`src/rtl/shift_add_multiplier_if.sv`:
```
// Request/result bundle for the 8x8 shift-and-add multiplier.
// start/a/b go caller->multiplier; p/busy/done come back.
interface shift_add_multiplier_if;
  logic        start;
  logic [7:0]  a;
  logic [7:0]  b;
  logic [15:0] p;
  logic        busy;
  logic        done;

  modport master (
    output start, a, b,
    input  p, busy, done
  );

  modport slave (
    input  start, a, b,
    output p, busy, done
  );
endinterface

```
`src/rtl/shift_add_multiplier.sv`:
```
// Sequential 8x8 unsigned shift-and-add multiplier, 16-bit product.
// Ports: clk, rst_n (async low), bus (slave: start,a,b -> p,busy,done).
module shift_add_multiplier (
  input  logic                   clk,
  input  logic                   rst_n,
  shift_add_multiplier_if.slave  bus
);

  typedef enum logic [1:0] {
    IDLE = 2'b00,
    RUN  = 2'b01,
    DONE = 2'b10
  } state_e;

  state_e      state_q, state_d;
  logic [15:0] mcand_q, mcand_d;
  logic [7:0]  mplr_q, mplr_d;
  logic [15:0] acc_q, acc_d;
  logic [2:0]  cnt_q, cnt_d;
  logic [15:0] p_q, p_d;

  logic [15:0] sum;
  logic        add_co_unused;

  // Subtract select and carry-in tied low: pure acc + mcand.
  // Carry-out cannot be set for 8x8 operands.
  Sixteen_b_full_adder u_add (
    .a_i (acc_q),
    .b_i (mcand_q),
    .x_i (1'b0),
    .c_i (1'b0),
    .s_o (sum),
    .c_o (add_co_unused)
  );

  always_ff @(posedge clk or negedge rst_n) begin
    if (!rst_n) begin
      state_q <= IDLE;
      mcand_q <= '0;
      mplr_q  <= '0;
      acc_q   <= '0;
      cnt_q   <= '0;
      p_q     <= '0;
    end else begin
      state_q <= state_d;
      mcand_q <= mcand_d;
      mplr_q  <= mplr_d;
      acc_q   <= acc_d;
      cnt_q   <= cnt_d;
      p_q     <= p_d;
    end
  end

  always_comb begin
    state_d = state_q;
    mcand_d = mcand_q;
    mplr_d  = mplr_q;
    acc_d   = acc_q;
    cnt_d   = cnt_q;
    p_d     = p_q;
    case (state_q)
      IDLE: begin
        if (bus.start) begin
          mcand_d = {8'h00, bus.a};
          mplr_d  = bus.b;
          acc_d   = '0;
          cnt_d   = '0;
          state_d = RUN;
        end
      end
      RUN: begin
        acc_d   = mplr_q[0] ? sum : acc_q;
        mcand_d = {mcand_q[14:0], 1'b0};
        mplr_d  = {1'b0, mplr_q[7:1]};
        cnt_d   = cnt_q + 3'd1;
        if (cnt_q == 3'd7) begin
          p_d     = acc_d;
          state_d = DONE;
        end
      end
      DONE:    state_d = IDLE;
      default: state_d = IDLE;
    endcase
  end

  // Status is decoded from state only; the 2'b11 encoding reads idle.
  assign bus.busy = (state_q == RUN) || (state_q == DONE);
  assign bus.done = (state_q == DONE);
  assign bus.p    = p_q;

endmodule

// 16-bit ripple adder/subtractor: x_i=1 subtracts (b inverted).
module Sixteen_b_full_adder (
  input  logic [15:0] a_i,
  input  logic [15:0] b_i,
  input  logic        x_i,
  input  logic        c_i,
  output logic [15:0] s_o,
  output logic        c_o
);

  logic c;
  logic bx;

  always_comb begin
    s_o = '0;
    c   = c_i;
    bx  = 1'b0;
    for (int i = 0; i < 16; i++) begin
      bx     = b_i[i] ^ x_i;
      s_o[i] = a_i[i] ^ bx ^ c;
      c      = (a_i[i] & bx) | (c & (a_i[i] ^ bx));
    end
    c_o = c;
  end

endmodule
```
`src/flat_wrapper.sv`:
```
// flat-port wrapper written by rule: the top's interface ports become plain ports
module shift_add_multiplier_flat 
  (clk, rst_n, bus_start, bus_a, bus_b, bus_p, bus_busy, bus_done);
  shift_add_multiplier_if bus_i ();
  input  logic clk;
  input  logic rst_n;
  input wire logic [$bits(bus_i.start)-1:0] bus_start;
  input wire logic [$bits(bus_i.a)-1:0] bus_a;
  input wire logic [$bits(bus_i.b)-1:0] bus_b;
  output wire logic [$bits(bus_i.p)-1:0] bus_p;
  output wire logic [$bits(bus_i.busy)-1:0] bus_busy;
  output wire logic [$bits(bus_i.done)-1:0] bus_done;
  assign bus_i.start = bus_start;
  assign bus_i.a = bus_a;
  assign bus_i.b = bus_b;
  assign bus_p = bus_i.p;
  assign bus_busy = bus_i.busy;
  assign bus_done = bus_i.done;
  shift_add_multiplier u_core (.clk(clk), .rst_n(rst_n), .bus(bus_i));
endmodule
```
`config.mk`:
```
export PLATFORM = asap7
export DESIGN_NAME = shift_add_multiplier_flat
export DESIGN_NICKNAME = d
export VERILOG_FILES = /design/src/rtl/shift_add_multiplier_if.sv /design/src/rtl/shift_add_multiplier.sv /design/src/flat_wrapper.sv
export SDC_FILE = /design/constraint.sdc
export NUM_CORES = 1
export LEC_CHECK = 0
export BUFFER_PORTS_ARGS = -buffer_cell BUFx2_ASAP7_75t_R
export CAP_MARGIN = 20
export CORE_AREA = 1 1 9.7 13.3
export CORNER = BC
export DETAILED_ROUTE_END_ITERATION = 8
export DIE_AREA = 0 0 10.7 14.3
export PLACE_DENSITY = 0.69
export SYNTH_ARGS = -nofsm -noshare
export SYNTH_HDL_FRONTEND = slang
export SYNTH_HIERARCHICAL = 1
export SYNTH_MINIMUM_KEEP_SIZE = 0
export SYNTH_SLANG_ARGS = --single-unit
```
`constraint.sdc`:
```
# times in ps, capacitances in fF
create_clock -name clk -period 620 [get_ports clk]
set_input_delay 62 -clock clk [delete_from_list [all_inputs] [get_ports clk]]
set_output_delay 62 -clock clk [all_outputs]
set_load 1 [all_outputs]
```
==> results of run 1 <==
[sequential cells by signal, indices dropped and copies added (netlist names)]
signal          count
u_core/cnt_q        3
u_core/mplr_q       8
u_core/acc_q       16
u_core/state_q      2
u_core/bus.p       16
u_core/mcand_q     16
[power breakdown]
part | internal [W] | switching, W | total, W
combinational | 0.000253 | 0.000296 | 0.000549
clock | 0.0000693 | 0.0000505 | 0.000120
sequential | 0.000251 | 0.0000592 | 0.000310
[final cells by class]
class                           instances  area share, %
Clock buffer                           16           3.14
Inverter                               97           7.49
Multi-Input combinational cell        169           35.4
Sequential cell                        61           39.6
Tap cell                               90           4.49
Tie cell                               63           4.72
Timing Repair Buffer                   38           5.14
[cells by family after synthesis]
| group | count (synthesis) |
|---|---|
| compound gates | 95 |
| simple gates | 42 |
| fa+ha+maj | 16 |
| xor+xnor | 16 |
| other cells | 2 |
| buf+inv | 121 |
| flops | 61 |
[how the worst min path moves through the flow]
stage | from | end | slack (ps) | cells past startpoint
after floorplan | u_core/mplr_q[1] | u_core/mplr_q[1] | 37 | 1
after global placement | u_core/mplr_q[2] | u_core/mplr_q[2] | 38 | 1
after detailed placement | u_core/mplr_q[5] | u_core/mplr_q[5] | 39 | 1
after CTS | bus_b[7] | u_core/mplr_q[7] | 30 | 2
after global routing | bus_b[7] | u_core/mplr_q[7] | 28 | 2
final | bus_b[7] | u_core/mplr_q[7] | 31 | 2
[routing by layer]
layer  global-route usage [%]  routed length, um
M4                       2.16                 66
M7                          0                  0
M2                       14.7                276
M6                          0                  0
M5                       3.46                 28
M3                       13.3                405
[metrics by stage]
step	power [W]	cell area [um2]	util [%]	cells
floorplan	0.000809	53.3	-	414
global placement	0.000852	56.2	53.5	516
detailed placement	0.000865	56.6	53.9	518
CTS	0.000983	58.4	55.7	534
global route	0.00102	58.4	55.7	534
finish	0.000979	58.4	55.7	534
[layout by cell type, fill, tap and decap left out, types with 2 or more instances in the layout]
master       instances
INVx1               95
AO21x1               3
BUFx8                4
BUFx2               39
NAND2x1             17
OA211x2             29
XNOR2x2              2
DFFASRHQNx1         61
NOR2x1               2
OR3x1               13
TIELOx1              2
BUFx4                9
OA21x2               4
AND2x2               4
TIEHIx1             61
XOR2x1              10
FAx1                16
AO32x1              26
OAI21x1              3
AOI21x1             29
OR4x1                3
XOR2x2               4
==> results.md, run 1 <==
* Synthesis Warnings at 34
* Synth unique cells at 29
* Worst Setup SP: u_core/mcand_q[0]
* Hold_buf cts at 0
* Critical path's top delay family: adder cells
* Worst Setup End Kind: flip-flop
* Area grow syn2layout at 15.3%
* CP endpoint: u_core/bus.p[15]
* Reg2reg setup slack at 16 ps
* Synth Instances at 353
* Router iterations before antenna repair at 4
* Worst-Skew Late Latency at 45 ps
* CP max-delay cell: FAx1
* Maximum VDD drop at 3.31 mV
* Post-synthesis register bit count at 61
* Worst Reg-to-Reg Cells at 34
* Mean Syn Cell Area at 0.144 um2
* Post-CTS setup buffer count at 0
* Power per Cell Area at 16800 mW/mm2
* FP Rows at 45
* Setup slack at placement at 7.24 ps
* Port bufs at 36
* Seq/Total Area, Yosys at 45.6%
* Core footprint at 105 um2
* Die ar. at 153 um2
* Post-Syn Area at 50.7 um2
* Worst setup margin at 15.9 ps
* Max-slew violations at 0
* First-pass GRT wire length at 1340 um
* Register area at 23.1 um2
* Crit path kind: flip-flop to flip-flop
* Chip Width at 10.7 um
* Die H at 14.3 um
* Main synth FF type: DFFASRHQNx1
* Placer Congestion at 0.517
* Max_slew headroom at 36.8%
* Tmin final at 604 ps
* Post-synth top cells: INVx1 (95), DFFASRHQNx1 (61), AOI21x1 (29), OA211x2 (29), AO32x1 (26)
* Htree depth at 3
* Vias per cell at 5.98
* Achievable Freq at 1.66 GHz
* Post-synthesis xor/xnor area fraction at 5.35%
* Most frequent cell after synthesis: INVx1
* Tightest Pin Transition at 202 ps
* Synth area leaders: DFFASRHQNx1 (46%), INVx1 (8.2%), AOI21x1 (6.7%), OA211x2 (6.7%), FAx1 (6.4%)
* Multi-input gate area at 20.7 um2
* Final setup violation count at 0
* Largest net degree at the start of global routing at 62
* RR Startpoint: u_core/mcand_q[0]
* Crit-path max cell delay at 45 ps
* R2r endpoint: u_core/bus.p[15]
* CP most frequent cell: FAx1
* N_diodes at 0
* CP bufs+invs at 14
* Share of layout cells above drive strength 1 at 22.7%
* Clk buf depth at 2
* Outcome: finished, final reports clean
* Lkg Pwr at 27.0 nW
* Worst Path Required at 650 ps
* Largest family of logic cells by synthesized area: compound AO/OA/AOI/OAI gates
* Post-synth top area share at 45.6%
* Num CTS Buffers at 9
* CTS Root Cell: BUFx4
* Hold WS at 31.1 ps
* Dominant cell type by area after synthesis: DFFASRHQNx1
* GR Overflow Total at 0
* CTS tree: done
* CTS clk-pin slew, worst paths at 14 ps
* DR vias at 3192
* Avg WL per Cell at 1.46 um
* NumNets Final at 474
* Iter 0 DRT Violations at 81
* FFs w/ async S/R, synth at 100%
* # DRC at 0
* RSZ-0062 raised after global routing: true
* Post-CTS sizing at 0
* Type of origin of the critical path: flip-flop
* CP max FO at 2
* Number of max-cap violations at 0
* Setup TNS at 0 ps
* Hpwl dp at 542 um
* All-Layer GR Usage at 6.82%
* Adder-Cell Fraction of Synth Area at 6.45%
* Final ANT Viol Nets at 0
* Crit path depth at 34
* Fill count at 595
* Final WL at 777 um
* Starting density of the core at 48.3%
* Post-synthesis compound-gate area fraction at 21.6%
* Clock skew at 2.54 ps
* Simple-gate portion of the synthesized area at 7.45%
* Worst hold path class: primary input to flip-flop
* I/O pins at 37
* Arrival @ worst endpoint at 634 ps
* Final Cycle Share at 97.4%
* Sink Count at 61
* Hold Vio Cnt, Final at 0
* Vias in the first global route at 3001
Power figures use the tool's default switching activity.
==> run 2, diff against run 1 <==
Settings changed: CTS_BUF_LIST set to BUFx4_ASAP7_75t_R BUFx8_ASAP7_75t_R.
==> run 2 against run 1 <==
Fmax is essentially flat. First-iteration DRC count grew 1.2%. Clock skew grew 0.060 ps. Flip-flop and latch count is the same. Via count shrank 0.31%. Global-route usage is essentially flat. Critical path depth is the same.
==> results.md, run 2 (same netlist as run 1, synthesis figures left out) <==
* RSZ-0062 raised after global routing: true
* DR vias at 3182 (-0.31%)
* Maximum VDD drop at 3.29 mV (-0.48%)
* WL M2 at 267 um (-3.3%)
* Placer Congestion at 0.517 (unchanged)
* # DRC at 0 (unchanged)
* Router iterations before antenna repair at 4 (unchanged)
* Number of max-cap violations at 0 (unchanged)
* Tmin final at 605 ps (+0.485 ps)
* Sink Count at 61 (unchanged)
* Commonest non-fill, non-tap cell in the layout: INVx1
* Max-slew violations at 0 (unchanged)
* Final std cells w/o fill at 534 (unchanged)
* CTS tree: done
* Hold_buf cts at 0 (unchanged)
* Pwr Total at 0.000984 W (+0.49%)
* CTS Root Cell: BUFx4
* Final Cycle Share at 97.5% (about the same)
* Arrival @ worst endpoint at 634 ps (about the same)
* Wire length on M4 at 78 um (+18%)
* Hold Vio Cnt, Final at 0 (unchanged)
* N_diodes at 0 (unchanged)
* Avg WL per Cell at 1.44 um (-1.0%)
* Share of layout cells above drive strength 1 at 22.7% (unchanged)
* Final ANT Viol Nets at 0 (unchanged)
* FP Rows at 45 (unchanged)
* Outcome: finished, final reports clean
* Cell area after layout at 58.5 um2 (+0.15%)
* Final WL at 769 um (-1.0%)
* Type of origin of the critical path: flip-flop
* Area grow syn2layout at 15.5%
* Worst Path Required at 650 ps (about the same)
* Hpwl dp at 542 um (unchanged)
* Power per Cell Area at 16800 mW/mm2 (+0.34%)
* Starting density of the core at 48.3% (unchanged)
* NumNets Final at 474 (unchanged)
* Largest net degree at the start of global routing at 62 (unchanged)
* Achievable Freq at 1.65 GHz (about the same)
* CP most frequent cell: FAx1
* Lkg Pwr at 27.1 nW (+0.36%)
* DP Area at 56.6 um2 (unchanged)
* CP max FO at 2 (unchanged)
* Clk buf depth at 2 (unchanged)
* Worst hold path class: primary input to flip-flop
* CP bufs+invs at 14 (unchanged)
* CTS clk-pin slew, worst paths at 14 ps (about the same)
* Most frequent cells in the layout: INVx1 (95), DFFASRHQNx1 (61), TIEHIx1 (61)
* Chip Width at 10.7 um (unchanged)
* Vias per cell at 5.96 (-0.31%)
* M3 routed WL at 397 um (-2.0%)
* Num CTS Buffers at 9 (unchanged)
* I/O pins at 37 (unchanged)
* Vias in the first global route at 3005 (+0.13%)
* Worst-Skew Late Latency at 45 ps (about the same)
* Die H at 14.3 um (unchanged)
* All-Layer GR Usage at 6.81% (-0.014 points)
* Port bufs at 36 (unchanged)
* Die ar. at 153 um2 (unchanged)
* Crit-path max cell delay at 45 ps (about the same)
* Post-CTS sizing at 0 (unchanged)
* Critical path's top delay family: adder cells
* First-pass GRT wire length at 1340 um (unchanged)
* Placed cell count at 518 (unchanged)
* Htree depth at 3 (unchanged)
* Max_slew headroom at 37.0% (+0.27 points)
* Tightest Pin Transition at 201 ps (-0.856 ps)
* Post-CTS setup buffer count at 0 (unchanged)
* Iter 0 DRT Violations at 82 (+1.2%)
* CP max-delay cell: FAx1
* GR Overflow Total at 0 (unchanged)
* Crit path kind: flip-flop to flip-flop
* Core footprint at 105 um2 (unchanged)
* Clock skew at 2.60 ps (+0.0603 ps)
* Final setup violation count at 0 (unchanged)
* Worst Setup End Kind: flip-flop
* Final Core Density at 55.7% (+0.083 points)
## run 2: layout make-up
cell class	instances	area, um2
tie cells	63	2.76
flip-flops and latches	61	23.1
inverters	97	4.37
multi-input cells	169	20.7
well taps	90	2.62
clock buffers	16	1.92
fillers	596	46.5
repair buffers	38	3.00
## run 2: final timing paths
path	slack, ps	depth (start not counted)	end	start
setup / recovery	15	34	u_core/bus.p[15]	u_core/mcand_q[0]
hold / removal	31	2	u_core/mplr_q[7]	bus_b[7]
setup reg to reg	15	34	u_core/bus.p[15]	u_core/mcand_q[0]
hold reg to reg	39	1	u_core/mplr_q[1]	u_core/mplr_q[1]
max in group asynchronous	527	1	u_core/mplr_q[4]	rst_n
min in group asynchronous	56	1	u_core/bus.p[11]	rst_n
## run 2: metal layers
layer	vias to the layer above	GRT usage (%)	part of all wire, %
M1	1196	-	-
M2	1796	14.7	35
M3	167	13.2	52
M4	23	2.48	10
M5	0	3.06	3.4
M6	0	0	0
M7	-	0	0
## run 2: metrics by stage
| step | setup TNS, ps | hold slack [ps] | worst slack [ps] |
|---|---|---|---|
| finish | 0 | 31.3 | 15.4 |
| floorplan | 0 | 37.2 | 32.0 |
| CTS | 0 | 30.0 | 3.94 |
| global placement | 0 | 38.4 | 6.95 |
| global route | -14.1 | 28.5 | -14.1 |
| detailed placement | 0 | 38.9 | 7.24 |
## run 2: worst register-to-register path: cells and delay by family, from the launching register on
| kind | cells | stage delay (ps) |
|---|---|---|
| xor+xnor | 1 | 23 |
| buf+inv | 14 | 168 |
| flops | 1 | 43 |
| fa+ha+maj | 16 | 309 |
| compound gates | 2 | 39 |
| simple gates | 1 | 9 |
## run 2: where the power goes
group | switching (W) | internal [W] | leakage (nW) | total [W]
combinational | 0.000295 | 0.000253 | 18.6 | 0.000549
clock | 0.0000506 | 0.0000745 | 1.52 | 0.000125
sequential | 0.0000594 | 0.000251 | 7.06 | 0.000310
total | 0.000405 | 0.000578 | 27.1 | 0.000984
